===== config.mk =====
export PLATFORM = asap7
export DESIGN_NAME = tdm_demux4_flat
export DESIGN_NICKNAME = d
export VERILOG_FILES = /design/src/rtl/tdm_demux4_pkg.sv /design/src/rtl/tdm_demux4_if.sv /design/src/rtl/tdm_demux4_slot_ctr.sv /design/src/rtl/tdm_demux4.sv /design/src/flat_wrapper.sv
export SDC_FILE = /design/constraint.sdc
export NUM_CORES = 1
export LEC_CHECK = 0
export CORE_AREA = 1.5 1.5 5.6 5.8
export CORNER = WC
export DETAILED_ROUTE_END_ITERATION = 8
export DIE_AREA = 0 0 7.1 7.3
export DONT_BUFFER_PORTS = 1
export PLACE_DENSITY = 0.72
export SYNTH_ARGS = -nofsm -noshare
export SYNTH_HDL_FRONTEND = slang
export SYNTH_HIERARCHICAL = 1
export SYNTH_MINIMUM_KEEP_SIZE = 0
export SYNTH_SLANG_ARGS = --single-unit
export TNS_END_PERCENT = 20

===== constraint.sdc =====
# times in ps, capacitances in fF
create_clock -name clk -period 440 [get_ports clk]
set_input_delay 0 -clock clk [delete_from_list [all_inputs] [get_ports clk]]
set_output_delay 0 -clock clk [all_outputs]
set_load 1 [all_outputs]

===== src/rtl/tdm_demux4_pkg.sv =====
// tdm_pkg: shared definitions for the 4-slot TDM link (receiver tdm_demux4
// and the future tdm_mux4 transmitter).
package tdm_pkg;

  localparam int NUM_SLOTS = 4;
  localparam int SLOT_W    = 2;

  // Framing state: hunting for a start-of-frame, or running aligned
  typedef enum logic {
    HUNT = 1'b0,
    RUN  = 1'b1
  } tdm_state_t;

  // Index of the final slot of a frame, sized to the slot counter
  function automatic logic [SLOT_W-1:0] last_slot();
    return SLOT_W'(NUM_SLOTS - 1);
  endfunction

endpackage


===== src/rtl/tdm_demux4_if.sv =====
// tdm_demux4_if: serial input beat plus reconstructed parallel frame outputs.
// Optional macro TDM_DEMUX_FRAME_CNT_EN adds the frame_cnt output.
interface tdm_demux4_if #(
  parameter int W = 1
);
  import tdm_pkg::*;

  logic              in_valid;
  logic [W-1:0]      in_data;
  logic              in_sof;
  logic [W-1:0]      out0;
  logic [W-1:0]      out1;
  logic [W-1:0]      out2;
  logic [W-1:0]      out3;
  logic              frame_valid;
  logic              frame_err;
  logic [SLOT_W-1:0] slot;
`ifdef TDM_DEMUX_FRAME_CNT_EN
  logic [7:0]        frame_cnt;
`endif

  modport master (
`ifdef TDM_DEMUX_FRAME_CNT_EN
    input  frame_cnt,
`endif
    output in_valid, in_data, in_sof,
    input  out0, out1, out2, out3, frame_valid, frame_err, slot
  );

  modport slave (
`ifdef TDM_DEMUX_FRAME_CNT_EN
    output frame_cnt,
`endif
    input  in_valid, in_data, in_sof,
    output out0, out1, out2, out3, frame_valid, frame_err, slot
  );

endinterface


===== src/rtl/tdm_demux4_slot_ctr.sv =====
// tdm_slot_ctr: slot index of the next accepted sample. A start-of-frame
// sample always occupies slot 0, so load jumps straight to 1.
module tdm_slot_ctr
  import tdm_pkg::*;
(
  input  logic              clk,
  input  logic              rst,
  input  logic              load1,
  input  logic              inc,
  output logic [SLOT_W-1:0] slot
);

  // Load-to-1 wins over increment; increment wraps naturally 3 -> 0
  always_ff @(posedge clk) begin
    if (rst)
      slot <= '0;
    else if (load1)
      slot <= SLOT_W'(1);
    else if (inc)
      slot <= slot + SLOT_W'(1);
  end

endmodule


===== src/rtl/tdm_demux4.sv =====
// tdm_demux4: receive side of the 4-channel TDM link. Collects one sample
// per accepted beat, aligns on in_sof, and publishes complete frames.
// Optional macro TDM_DEMUX_FRAME_CNT_EN adds an 8-bit completed-frame counter.
module tdm_demux4
  import tdm_pkg::*;
#(
  parameter int W = 1
)(
  input  logic           clk,
  input  logic           rst,
  tdm_demux4_if.slave    bus
);

  tdm_state_t        state;
  logic [SLOT_W-1:0] slot;
  logic [W-1:0]      stage0, stage1, stage2;
  logic [W-1:0]      out0_q, out1_q, out2_q, out3_q;
  logic              frame_valid_q, frame_err_q;
  logic              slot_load, slot_inc;

  // A SOF beat always restarts at slot 0; ordinary beats advance only
  // while aligned and not sitting at a frame boundary
  assign slot_load = bus.in_valid & bus.in_sof;
  assign slot_inc  = (state == RUN) & bus.in_valid & ~bus.in_sof & (slot != '0);

  tdm_slot_ctr u_slot_ctr (
    .clk   (clk),
    .rst   (rst),
    .load1 (slot_load),
    .inc   (slot_inc),
    .slot  (slot)
  );

  // Framing FSM with staging registers and registered frame outputs
  always_ff @(posedge clk) begin
    if (rst) begin
      state         <= HUNT;
      stage0        <= '0;
      stage1        <= '0;
      stage2        <= '0;
      out0_q        <= '0;
      out1_q        <= '0;
      out2_q        <= '0;
      out3_q        <= '0;
      frame_valid_q <= 1'b0;
      frame_err_q   <= 1'b0;
    end else begin
      frame_valid_q <= 1'b0;
      frame_err_q   <= 1'b0;
      case (state)
        HUNT: begin
          if (bus.in_valid && bus.in_sof) begin
            stage0 <= bus.in_data;
            state  <= RUN;
          end
        end
        RUN: begin
          if (bus.in_valid) begin
            if (bus.in_sof) begin
              stage0 <= bus.in_data;
              if (slot != '0)
                frame_err_q <= 1'b1;
            end else if (slot == '0) begin
              frame_err_q <= 1'b1;
              state       <= HUNT;
            end else if (slot == last_slot()) begin
              out0_q        <= stage0;
              out1_q        <= stage1;
              out2_q        <= stage2;
              out3_q        <= bus.in_data;
              frame_valid_q <= 1'b1;
            end else if (slot == SLOT_W'(1)) begin
              stage1 <= bus.in_data;
            end else begin
              stage2 <= bus.in_data;
            end
          end
        end
        default: state <= HUNT;
      endcase
    end
  end

  assign bus.out0        = out0_q;
  assign bus.out1        = out1_q;
  assign bus.out2        = out2_q;
  assign bus.out3        = out3_q;
  assign bus.frame_valid = frame_valid_q;
  assign bus.frame_err   = frame_err_q;
  assign bus.slot        = slot;

`ifdef TDM_DEMUX_FRAME_CNT_EN
  logic [7:0] frame_cnt_q;

  // Count published frames; errors do not clear it, 255 wraps to 0
  always_ff @(posedge clk) begin
    if (rst)
      frame_cnt_q <= '0;
    else if (frame_valid_q)
      frame_cnt_q <= frame_cnt_q + 8'd1;
  end

  assign bus.frame_cnt = frame_cnt_q;
`endif

endmodule


===== src/flat_wrapper.sv =====
// flat-port wrapper written by rule: the top's interface ports become plain ports
module tdm_demux4_flat import tdm_pkg::*;
#(
  parameter int W = 1
)
  (clk, rst, bus_in_valid, bus_in_data, bus_in_sof, bus_out0, bus_out1, bus_out2, bus_out3, bus_frame_valid, bus_frame_err, bus_slot);
  tdm_demux4_if #(.W(W)) bus_i ();
  input  logic clk;
  input  logic rst;
  input wire logic [$bits(bus_i.in_valid)-1:0] bus_in_valid;
  input wire logic [$bits(bus_i.in_data)-1:0] bus_in_data;
  input wire logic [$bits(bus_i.in_sof)-1:0] bus_in_sof;
  output wire logic [$bits(bus_i.out0)-1:0] bus_out0;
  output wire logic [$bits(bus_i.out1)-1:0] bus_out1;
  output wire logic [$bits(bus_i.out2)-1:0] bus_out2;
  output wire logic [$bits(bus_i.out3)-1:0] bus_out3;
  output wire logic [$bits(bus_i.frame_valid)-1:0] bus_frame_valid;
  output wire logic [$bits(bus_i.frame_err)-1:0] bus_frame_err;
  output wire logic [$bits(bus_i.slot)-1:0] bus_slot;
  assign bus_i.in_valid = bus_in_valid;
  assign bus_i.in_data = bus_in_data;
  assign bus_i.in_sof = bus_in_sof;
  assign bus_out0 = bus_i.out0;
  assign bus_out1 = bus_i.out1;
  assign bus_out2 = bus_i.out2;
  assign bus_out3 = bus_i.out3;
  assign bus_frame_valid = bus_i.frame_valid;
  assign bus_frame_err = bus_i.frame_err;
  assign bus_slot = bus_i.slot;
  tdm_demux4 #(.W(W)) u_core (.clk(clk), .rst(rst), .bus(bus_i));
endmodule

# [Yosys cells after proc, flatten, opt, wreduce, memory -nomap -nowiden]
# Cells that the tools add are included.
# W data, S select, Z words.
[op_classes] n_addsub=1 n_eq_ne=5 muxes=15 n_bitwise=10 n_reduce_logical=11
[op_table] op="$mux W1" count=13
[op_table] op="$reduce_and A6 Y1" count=2
[op_table] op="$not A1 Y1" count=6
[op_table] op="$reduce_and A5 Y1" count=1
[op_table] op="$reduce_or A5 Y1" count=1
[op_table] op="$and A1 B1 Y1" count=4
[op_table] op="$ne A2 B2 Y1 const B" count=2
[op_table] op="$pmux W1 S2" count=2
[op_table] op="$reduce_bool A2 Y1" count=2
[op_table] op="$reduce_and A3 Y1" count=1
[op_table] op="$reduce_or A3 Y1" count=1
[op_table] op="$add A2 B1 Y2 const B" count=1
[op_table] op="$eq A2 B1 Y1 const B" count=1
[op_table] op="$eq A2 B2 Y1 const B" count=1
[op_table] op="$logic_not A2 Y1" count=1
[op_table] op="$ne A2 B1 Y1 const B" count=1
[op_table] op="$reduce_or A2 Y1" count=1
[op_table] op="$logic_and A1 B1 Y1" count=1
[word_totals] reg_bits=12 in_bits=5 output_inout_bits=8 word_cells=54

# [Depth between registers and ports, before layout]
# Gate-level depths: netlist of the first run.
[depth] ltp_word=5 depth_mapped=7 depth_no_buf=6

# [By module]
# Netlist of the first run, hierarchy kept.
[by_module_without_submodules] mod="tdm_demux4" instances=1 cells_per_inst=56 area_per_inst_um2=7.407 seq_area_each_um2=2.916
[by_module_without_submodules] mod="tdm_slot_ctr" instances=1 cells_per_inst=12 area_per_inst_um2=1.414 seq_area_each_um2=0.583

# [Least setup slack after synthesis of the first run]
# Ideal clock, no wire load.
[synth_path] path_type="register -> register" startpoint="register u_core.state" endpoint="register u_core.u_slot_ctr.slot[1]" setup_time_ps=30.0 t_arrival_ps=313.3 t_required_ps=410.0 path_slack_ps=96.8 stages_incl_launch_ff=7 n_path_buf=1 synth_period_minus_slack_ps=343.2 cell_sequence="DFFHQNx1 INVx1 AND3x1 BUFx2 OA21x2 AO21x1 AND4x2"
[synth_via] elab_chain_cells=3
[synth_lines] item="start: declaration" line_no="tdm_demux4.sv:14" rtl="tdm_state_t state;"
[synth_lines] item="start signal: assignment" line_no="tdm_demux4.sv:37" rtl="state <= HUNT;"
[synth_lines] item="start signal: assignment" line_no="tdm_demux4.sv:54" rtl="state <= RUN;"
[synth_lines] item="start signal: assignment" line_no="tdm_demux4.sv:65" rtl="state <= HUNT;"
[synth_lines] item="$and A1 B1 Y1 (3 in series)" line_no="tdm_demux4.sv:24" rtl="assign slot_inc = (state == RUN) & bus.in_valid & ~bus.in_sof & (slot != '0);"
[synth_lines] item="via u_core.slot_inc" line_no="tdm_demux4.sv:19" rtl="logic slot_load, slot_inc;"
[synth_lines] item="end signal: assignment" line_no="tdm_demux4_slot_ctr.sv:20" rtl="slot <= slot + SLOT_W'(1);"
[synth_lines] item="end: declaration" line_no="tdm_demux4_slot_ctr.sv:10" rtl="output logic [SLOT_W-1:0] slot"
# The timed path passes the listed nets, and every way through them passes these cells.
# A chain may end at the register's enable or synchronous reset.

# [Final worst setup path of the first run]
[layout_path] startpoint="register u_core.u_slot_ctr.slot[0]" endpoint="register u_core.out3_q (netlist: u_core/bus.out3)"
[layout_via] elab_chain_cells=3 word_cells_on_any_way=4 classes_between="eq/ne: 1; bitwise: 1; reduce/logical: 2"
[layout_lines] item="$logic_not A2 Y1" line_no="tdm_demux4.sv:63" rtl="end else if (slot == '0) begin"
[layout_lines] item="$not A1 Y1 (no line)"
[layout_lines] item="$reduce_and A5 Y1 (no line) (*)"
[layout_lines] item="end signal: assignment" line_no="tdm_demux4.sv:70" rtl="out3_q <= bus.in_data;"
[layout_lines] item="end: declaration" line_no="tdm_demux4.sv:17" rtl="logic [W-1:0] out0_q, out1_q, out2_q, out3_q;"
# Every way passes the cells marked *; elsewhere a longest branch is shown, timed or not.

==> flow_metrics.env, run 1 <==
export IMPL_boundaryPins=13
export IMPL_synth_top_area_cell="DFFHQNx1"
export IMPL_ys_top_cells_by_area="DFFHQNx1 40%, AOI221x1 14%, INVx1 8.4%, AND3x1 6.0%, XNOR2x2 3.6%"
export IMPL_m4_length_microns=14
export IMPL_p_switching_mw=0.0118
export IMPL_dieHeight_microns=7.30
export IMPL_cts_buffers=3
export IMPL_num_antenna_cells=0
export IMPL_ff2ff_path_depth=6
export IMPL_hold_depth=3
export IMPL_clkSlewWorstSetupHoldPaths_ps=35
export IMPL_yosysTopAreaCellShare_pct=39.7
export IMPL_powerDensity_mw_per_mm2=4610
export IMPL_drive_gt1_share_pct=35.4
export IMPL_grt_max_degree=12
export IMPL_slew_violations=0
export IMPL_core_sq_um=16.4
export IMPL_m3_length_microns=65
export IMPL_cts_max_level=1
export IMPL_area_delta_synth_final_pct=20.3
export IMPL_io_buffers=0
export IMPL_fin_crit_sh_pct=81.5
export IMPL_syn_nets=73
export IMPL_yosysMostFrequentCell="INVx1"
export IMPL_fp_row_count=15
export IMPL_nets=88
export IMPL_drtPass1Iterations=2
export IMPL_crit_required_ps=482
export IMPL_power_mw=0.0489
export IMPL_ir_worst_vdd_v=0.00120
export IMPL_vias_per_cell=5.28
export IMPL_setup_viol=0
export IMPL_clockPowerShare_pct=34.8
export IMPL_syn_area_sq_um=8.82
export IMPL_cts_root_buffer="BUFx2"
export IMPL_postSynthAreaPerCell_sq_um=0.130
export IMPL_skew_ps=3.81
export IMPL_route_detailed_drc=0
export IMPL_clock_sinks=12
export IMPL_synth_flop_cell="DFFHQNx1"
export IMPL_status="completed"
export IMPL_wl_per_cell_microns=1.29
export IMPL_sw_frac_of_total_pct=24.1
export IMPL_worst_pin_slew_ps=76.1
export IMPL_internal_power_mw=0.0370
export IMPL_ys_top_cells_by_count="17 x INVx1, 12 x DFFHQNx1, 6 x AND3x1, 6 x AOI221x1"
export IMPL_comb_power_share_pct=11.1
export IMPL_yosysWarnings=34
export IMPL_async_flop_share_pct=0
export IMPL_max_freq_mhz=2790
export IMPL_wl_m2_microns=57
export IMPL_die_area_sq_um=51.8
export IMPL_hold_viol_final=0
export IMPL_drtIter0Drc=8
export IMPL_cts_buffer_depth=2
export IMPL_dpl_hpwl_microns=108
export IMPL_tns_ps=0
export IMPL_gp_congestion=0.493
export IMPL_postRouteAntennaNets=0
export IMPL_rsz0062_at_grt="no"
export IMPL_ys_seq_elements=12
export IMPL_seq_area_frac_synth_pct=39.7
export IMPL_initial_utilization_pct=53.8
export IMPL_power_frac_seq_pct=54.1
export IMPL_worstSetupEndpointType="flip-flop"
export IMPL_arrival_ps=401
export IMPL_leakagePower_nw=118
export IMPL_grt_pass1_vias=624
export IMPL_clk_latency_ps=60
export IMPL_min_path_type="primary input to flip-flop"
export IMPL_grt_overflow_total=0
export IMPL_cts_tree="built"
export IMPL_crit_fanout=11
export IMPL_ctsResizeCount=0
export IMPL_chipWidth_microns=7.10
export IMPL_drt_wl_total_microns=145
export IMPL_synthDistinctLibCells=21
export IMPL_grt_usage_pct=3.98
export IMPL_fin_crit_ps=359
export IMPL_grt_pass1_wl_microns=255
export IMPL_vias=591
export IMPL_crit_type="flip-flop to flip-flop"
export IMPL_fin_hold_ws_ps=6.36
export IMPL_synthCells=68
export IMPL_slew_headroom_pct=76.2
export IMPL_maxCapViolCount=0
export IMPL_crit_path_start_kind="flip-flop"
## kinds of logic after synthesis
| logic type | count (synthesis) | synth area share (%) |
|---|---|---|
| buf+inv | 24 | 15.9 |
| simple gates | 18 | 20.0 |
| compound gates | 12 | 20.8 |
| flops | 12 | 39.7 |
| xor+xnor | 2 | 3.64 |
## per-layer routing
layer,GRT usage [%],vias to the layer above,share of wire (%)
M3,7.76,27,45
M2,7.25,303,39
M7,0,-,0
M6,0,0,0
M1,-,251,-
M4,2.11,10,9.7
M5,2.46,0,5.5
## stage by stage
step / std cells / setup slack [ps] / utilization, % / cell area (sq um)
floorplan: 68 / 96.8 / - / 8.82
global placement: 94 / 133 / 56.4 / 9.26
detailed placement: 94 / 127 / 56.4 / 9.26
CTS: 112 / 83.2 / 64.7 / 10.6
global route: 112 / 70.0 / 64.7 / 10.6
finish: 112 / 81.5 / 64.7 / 10.6
## worst max-delay path, stage by stage, from the launching register on
cell      delay, ps
DFFHQNx1        108
INVx4            39
NAND2x2          20
OR4x2            71
BUFx2            43
AOI221x1         26
BUFx2            33
## power by group through the flow
stage / Sequential [mW] / Clock (mW) / Combinational, mW
final: 0.0265 / 0.0170 / 0.00545
after global routing: 0.0265 / 0.0180 / 0.00576
after CTS: 0.0265 / 0.0171 / 0.00548
after detailed placement: 0.0275 / 0 / 0.00355
after global placement: 0.0274 / 0 / 0.00351
after floorplan: 0.0274 / 0 / 0.00423
## cells in the final DEF (no fill, tap or decap)
master	Yosys	layout
BUFx2	3	18
INVx2	1	1
AND4x1	1	1
OA211x2	1	1
OR5x1	2	2
INVx4	1	1
DFFHQNx1	12	12
BUFx4f	0	1
AOI221x1	6	6
OR3x1	1	1
NAND2x2	1	1
XNOR2x2	2	2
AOI21x1	1	1
OA21x2	2	2
INVx1	17	17
NOR2x1	3	3
AO21x1	2	2
AND4x2	1	1
NAND2x1	2	2
OR4x2	1	1
AND3x1	6	6
## what timing repair did
action	in CTS	in global routing
hold endpoints to repair	12	0
setup buffers	0	0
hold buffers	14	0
setup endpoints to repair	0	0
## registers in the layout, summed over array words and instances, names as in the netlist
register,flops
u_core/bus.frame_valid,1
u_core/stage2,1
u_core/stage1,1
u_core/bus.out1,1
u_core/stage0,1
u_core/state,1
u_core/bus.frame_err,1
u_core/bus.out2,1
u_core/bus.out0,1
u_core/u_slot_ctr/slot,2
u_core/bus.out3,1
## path summary, 6_finish.rpt
check                                                            start                            to  slack, ps
worst min-delay path                                               rst  u_core/bus.out0$_SDFFE_PP0P_          6
worst max register to register  u_core/u_slot_ctr/slot[0]$_SDFFE_PP0P_  u_core/bus.out3$_SDFFE_PP0P_         81
worst max-delay path            u_core/u_slot_ctr/slot[0]$_SDFFE_PP0P_  u_core/bus.out3$_SDFFE_PP0P_         81
worst min register to register              u_core/stage1$_SDFFE_PP0P_    u_core/stage1$_SDFFE_PP0P_         89
## layout make-up
type,instances,area [sq um]
inverters,19,0.889
clock buffers,4,0.335
repair buffers,15,1.09
fillers,98,5.79
well taps,30,0.875
flip-flops and latches,12,3.50
multi-input cells,32,3.92
Note: power is estimated with default switching activity, not from simulation.
==> run 2, diff against run 1 <==
- clock period: 440 -> 380 ps (I/O delays scaled with it)
==> flow_metrics.env, run 2 (synthesized netlist as in run 1, its figures left out) <==
export IMPL_drive_gt1_share_pct=36.1
export IMPL_num_antenna_cells=0
export IMPL_max_freq_mhz=2870
export IMPL_dieHeight_microns=7.30
export IMPL_cts_buffers=3
export IMPL_cts_root_buffer="BUFx2"
export IMPL_r2r_start="u_core/u_slot_ctr/slot[1]$_SDFFE_PP0P_"
export IMPL_comb_power_share_pct=11.2
export IMPL_internal_power_mw=0.0428
export IMPL_setup_viol=0
export IMPL_vias=623
export IMPL_area_delta_synth_final_pct=21.2
export IMPL_skew_ps=3.97
export IMPL_slew_violations=0
export IMPL_drtPass1Iterations=2
export IMPL_grt_pass1_wl_microns=247
export IMPL_powerDensity_mw_per_mm2=5320
export IMPL_hold_buffers=15
export IMPL_clock_sinks=12
export IMPL_sw_frac_of_total_pct=24.5
export IMPL_hold_end="u_core/bus.out1$_SDFFE_PP0P_"
export IMPL_drt_wl_total_microns=146
export IMPL_die_area_sq_um=51.8
export IMPL_grt_max_degree=12
export IMPL_crit_type="flip-flop to flip-flop"
export IMPL_cts_buffer_depth=2
export IMPL_grt_overflow_total=0
export IMPL_fin_crit_sh_pct=91.7
export IMPL_m4_length_microns=14
export IMPL_hold_depth=3
export IMPL_cts_max_level=1
export IMPL_nets=89
export IMPL_final_cell_mix="19 x BUFx2, 17 x INVx1, 12 x DFFHQNx1, 6 x AND3x1, 6 x AOI221x1"
export IMPL_core_sq_um=16.4
export IMPL_largest_reg_flops=2
export IMPL_hold_viol_final=0
export IMPL_fin_hold_ws_ps=8.74
export IMPL_cp_common_cell="BUFx2"
export IMPL_dpl_hpwl_microns=108
export IMPL_chipWidth_microns=7.10
export IMPL_worst_pin_slew_ps=77.4
export IMPL_status="completed"
export IMPL_p_switching_mw=0.0139
export IMPL_fin_crit_ps=348
export IMPL_r2r_slack_ps=32
export IMPL_cts_tree="built"
export IMPL_cts_setup_buffers=0
export IMPL_min_from="rst"
export IMPL_power_frac_seq_pct=53.8
export IMPL_final_common_cell="BUFx2"
export IMPL_initial_utilization_pct=53.8
export IMPL_grt_pass1_vias=607
export IMPL_drtIter0Drc=22
export IMPL_crit_fanout=11
export IMPL_ctsResizeCount=0
export IMPL_crit_required_ps=423
export IMPL_gp_congestion=0.495
export IMPL_clkSlewWorstSetupHoldPaths_ps=36
export IMPL_maxCapViolCount=0
export IMPL_route_detailed_drc=0
export IMPL_tns_ps=0
export IMPL_wl_per_cell_microns=1.29
export IMPL_reg2reg_to="u_core/stage2$_SDFFE_PP0P_"
export IMPL_cpPeakStageDelay_ps=91
export IMPL_vias_per_cell=5.51
export IMPL_min_path_type="primary input to flip-flop"
export IMPL_grt_usage_pct=3.82
export IMPL_m3_length_microns=65
export IMPL_top_register="u_core/u_slot_ctr/slot"
export IMPL_ir_worst_vdd_v=0.00133
export IMPL_clk_latency_ps=60
export IMPL_wl_m2_microns=58
export IMPL_postRouteAntennaNets=0
export IMPL_fp_row_count=15
export IMPL_worstSetupEndpointType="flip-flop"
export IMPL_boundaryPins=13
export IMPL_ff2ff_path_depth=6
export IMPL_leakagePower_nw=120
export IMPL_crit_path_start_kind="flip-flop"
export IMPL_crit_chain="INVx2 > INVx1 > OR5x1 > BUFx2 > AOI221x1 > BUFx2"
export IMPL_rsz0062_at_grt="no"
export IMPL_arrival_ps=392
export IMPL_clockPowerShare_pct=35.0
export IMPL_crit_slowest_cell="DFFHQNx1"
export IMPL_slew_headroom_pct=75.8
export IMPL_io_buffers=0
## run 2: metal layers
| layer | global-route usage, % | part of all wire, % |
|---|---|---|
| M2 | 7.60 | 40 |
| M3 | 7.25 | 45 |
| M4 | 1.78 | 9.6 |
| M5 | 2.12 | 4.8 |
| M6 | 0 | 0 |
| M7 | 0 | 0 |
## run 2: power groups by stage
stage	Clock (mW)	Sequential, mW	Combinational (mW)
2_1_floorplan	0	0.0317	0.00489
3_3_place_gp	0	0.0318	0.00406
3_5_place_dp	0	0.0318	0.00409
4_1_cts	0.0200	0.0306	0.00631
5_1_grt	0.0208	0.0306	0.00665
6_report	0.0199	0.0306	0.00635
## run 2: worst max path at each step
stage | startpoint | endpoint | slack, ps | depth (start not counted)
final | u_core/u_slot_ctr/slot[1]$_SDFFE_PP0P_ | u_core/stage2$_SDFFE_PP0P_ | 32 | 6
after global routing | u_core/u_slot_ctr/slot[1]$_SDFFE_PP0P_ | u_core/stage2$_SDFFE_PP0P_ | 16 | 6
after CTS | u_core/u_slot_ctr/slot[1]$_SDFFE_PP0P_ | u_core/stage2$_SDFFE_PP0P_ | 35 | 6
after detailed placement | u_core/state$_SDFF_PP0_ | u_core/u_slot_ctr/slot[1]$_SDFFE_PP0P_ | 67 | 5
after global placement | u_core/state$_SDFF_PP0_ | u_core/u_slot_ctr/slot[1]$_SDFFE_PP0P_ | 72 | 5
after floorplan | u_core/state$_SDFF_PP0_ | u_core/u_slot_ctr/slot[1]$_SDFFE_PP0P_ | 37 | 6
## run 2: worst max-delay path, delay by kind of cell, from the launching register on
| kind | cells | cell delay [ps] |
|---|---|---|
| AOI/OAI and AO/OA | 1 | 22 |
| buffers and inverters | 4 | 143 |
| DFF | 1 | 91 |
| and+or+nand+nor | 1 | 72 |
## run 2: through the flow
step / total power, mW / area, sq um / instances / worst slack [ps] / utilization [%]
after floorplan: 0.0366 / 8.82 / 68 / 36.8 / -
after global placement: 0.0358 / 9.26 / 94 / 72.5 / 56.4
after detailed placement: 0.0359 / 9.26 / 94 / 67.0 / 56.4
after CTS: 0.0569 / 10.7 / 113 / 35.0 / 65.2
after global routing: 0.0580 / 10.7 / 113 / 16.3 / 65.2
final: 0.0569 / 10.7 / 113 / 31.5 / 65.2
## run 2: cell type report
cell class,count,area [sq um]
Clock buffer,4,0.335
Fill cell,75,5.72
Inverter,19,0.889
Multi-Input combinational cell,32,3.92
Sequential cell,12,3.50
Tap cell,30,0.875
Timing Repair Buffer,16,1.17
==> run 3, diff against run 2 <==
- CORE_AREA: 1.5 1.5 5.6 5.8 -> not set
- CORE_MARGIN: not set -> 1.5
- CORE_UTILIZATION: not set -> 55
- DIE_AREA: 0 0 7.1 7.3 -> not set
- HOLD_SLACK_MARGIN: not set -> 3.0
- PLACE_DENSITY: 0.72 -> 0.73
==> flow_metrics.env, run 3 (synthesized netlist as in run 1, its figures left out) <==
export IMPL_status="completed"
export IMPL_placed_area_sq_um=9.20
export IMPL_cts_buffers=3
export IMPL_powerDensity_mw_per_mm2=4930
export IMPL_setup_viol=0
export IMPL_critPathLaunch="u_core/u_slot_ctr/slot[0]$_SDFFE_PP0P_"
export IMPL_nets=90
export IMPL_dpl_hpwl_microns=101
export IMPL_multi_input_area_sq_um=3.92
export IMPL_min_path_type="primary input to flip-flop"
export IMPL_fin_crit_ps=359
export IMPL_rsz0062_at_grt="no"
export IMPL_slew_violations=0
export IMPL_use_m3_pct=7.16
export IMPL_num_antenna_cells=0
export IMPL_route_detailed_drc=0
export IMPL_die_area_sq_um=49.1
export IMPL_min_from="rst"
export IMPL_m4_usage_pct=1.93
export IMPL_r2r_start="u_core/u_slot_ctr/slot[0]$_SDFFE_PP0P_"
export IMPL_chipWidth_microns=7.00
export IMPL_crit_path_start_kind="flip-flop"
export IMPL_final_common_cell="BUFx2"
export IMPL_crit_type="flip-flop to flip-flop"
export IMPL_slew_headroom_pct=75.6
export IMPL_busiest_layer="M2"
export IMPL_fp_row_count=14
export IMPL_grt_pass1_wl_microns=234
export IMPL_maxCapViolCount=0
export IMPL_skew_ps=4.12
export IMPL_postRouteAntennaNets=0
export IMPL_worst_pin_slew_ps=78.0
export IMPL_final_cell_mix="20 x BUFx2, 17 x INVx1, 12 x DFFHQNx1, 6 x AND3x1, 6 x AOI221x1"
export IMPL_arrival_ps=400
export IMPL_drtIter0Drc=16
export IMPL_cts_max_level=1
export IMPL_vias=636
export IMPL_vias_per_cell=5.73
export IMPL_tns_ps=0
export IMPL_leakagePower_nw=120
export IMPL_largest_reg_flops=2
export IMPL_design_area_sq_um=10.6
export IMPL_worstSetupEndpointType="flip-flop"
export IMPL_fin_crit_sh_pct=94.6
export IMPL_grt_usage_pct=3.73
export IMPL_grt_pass1_vias=589
export IMPL_boundaryPins=13
export IMPL_hold_viol_final=0
export IMPL_cts_setup_buffers=0
export IMPL_max_freq_mhz=2780
export IMPL_clock_sinks=12
export IMPL_drive_gt1_share_pct=36.1
export IMPL_area_delta_synth_final_pct=20.0
export IMPL_crit_fanout=11
export IMPL_io_buffers=0
export IMPL_regArea_sq_um=3.50
export IMPL_top_register="u_core/u_slot_ctr/slot"
export IMPL_drt_wl_total_microns=142
export IMPL_cts_buffer_depth=2
export IMPL_grt_max_degree=12
export IMPL_grt_overflow_total=0
export IMPL_stdcell_count=111
export IMPL_crit_required_ps=421
export IMPL_cts_root_buffer="BUFx2"
export IMPL_core_sq_um=14.9
export IMPL_clk_latency_ps=59
export IMPL_dp_cells=92
export IMPL_clkSlewWorstSetupHoldPaths_ps=33
export IMPL_fill_cells=81
export IMPL_grt_use_m2_pct=7.16
export IMPL_drtPass1Iterations=2
export IMPL_wl_per_cell_microns=1.28
export IMPL_dieHeight_microns=7.00
export IMPL_ctsResizeCount=0
export IMPL_setup_slack_ps=20.7
export IMPL_fin_hold_ws_ps=10.4
export IMPL_initial_utilization_pct=59.2
export IMPL_ir_worst_vdd_v=0.00126
export IMPL_gp_congestion=0.507
export IMPL_pre_cts_ws_ps=68.5
export IMPL_cts_tree="built"
run 3: per-layer routing:
layer / vias to the layer above / routed length, microns
M1: 254 / -
M2: 331 / 56
M3: 42 / 67
M4: 9 / 11
M5: 0 / 7
M6: 0 / 0
M7: - / 0
run 3: power breakdown:
part           internal (mW)  switching (mW)
Sequential            0.0300        0.000596
Clock                0.00633         0.00882
Combinational        0.00286         0.00341
Total                 0.0392          0.0128
run 3: timing repair:
action	4_1_cts	5_1_grt
endpoints found under the hold margin	12	1
hold buffers	15	1
endpoints found under the setup margin	0	0
run 3: path summary, 6_finish.rpt:
check,endpoint,slack (ps),depth (start not counted)
setup reg to reg,u_core/bus.out3$_SDFFE_PP0P_,21,6
hold reg to reg,u_core/bus.out1$_SDFFE_PP0P_,90,1
setup / recovery,u_core/bus.out3$_SDFFE_PP0P_,21,6
hold / removal,u_core/bus.out1$_SDFFE_PP0P_,10,3
run 3: layout make-up:
| class | count | share of cell area, % |
|---|---|---|
| clock buffers | 3 | 2.07 |
| multi-input cells | 32 | 37.1 |
| well taps | 28 | 7.71 |
| repair buffers | 17 | 11.7 |
| inverters | 19 | 8.40 |
| flip-flops and latches | 12 | 33.1 |
run 3: critical path, stage by stage, from the launching register on:
cell and delay [ps]:
DFFHQNx1 107, INVx4 39, NAND2x2 20, OR4x2 71, BUFx2 44, AOI221x1 26, BUFx2 33
run 3: metrics by stage:
| stage | util, % | power [mW] |
|---|---|---|
| 2_1_floorplan | - | 0.0366 |
| 3_3_place_gp | 61.7 | 0.0358 |
| 3_5_place_dp | 61.7 | 0.0358 |
| 4_1_cts | 70.5 | 0.0521 |
| 5_1_grt | 71.0 | 0.0536 |
| 6_report | 71.0 | 0.0522 |
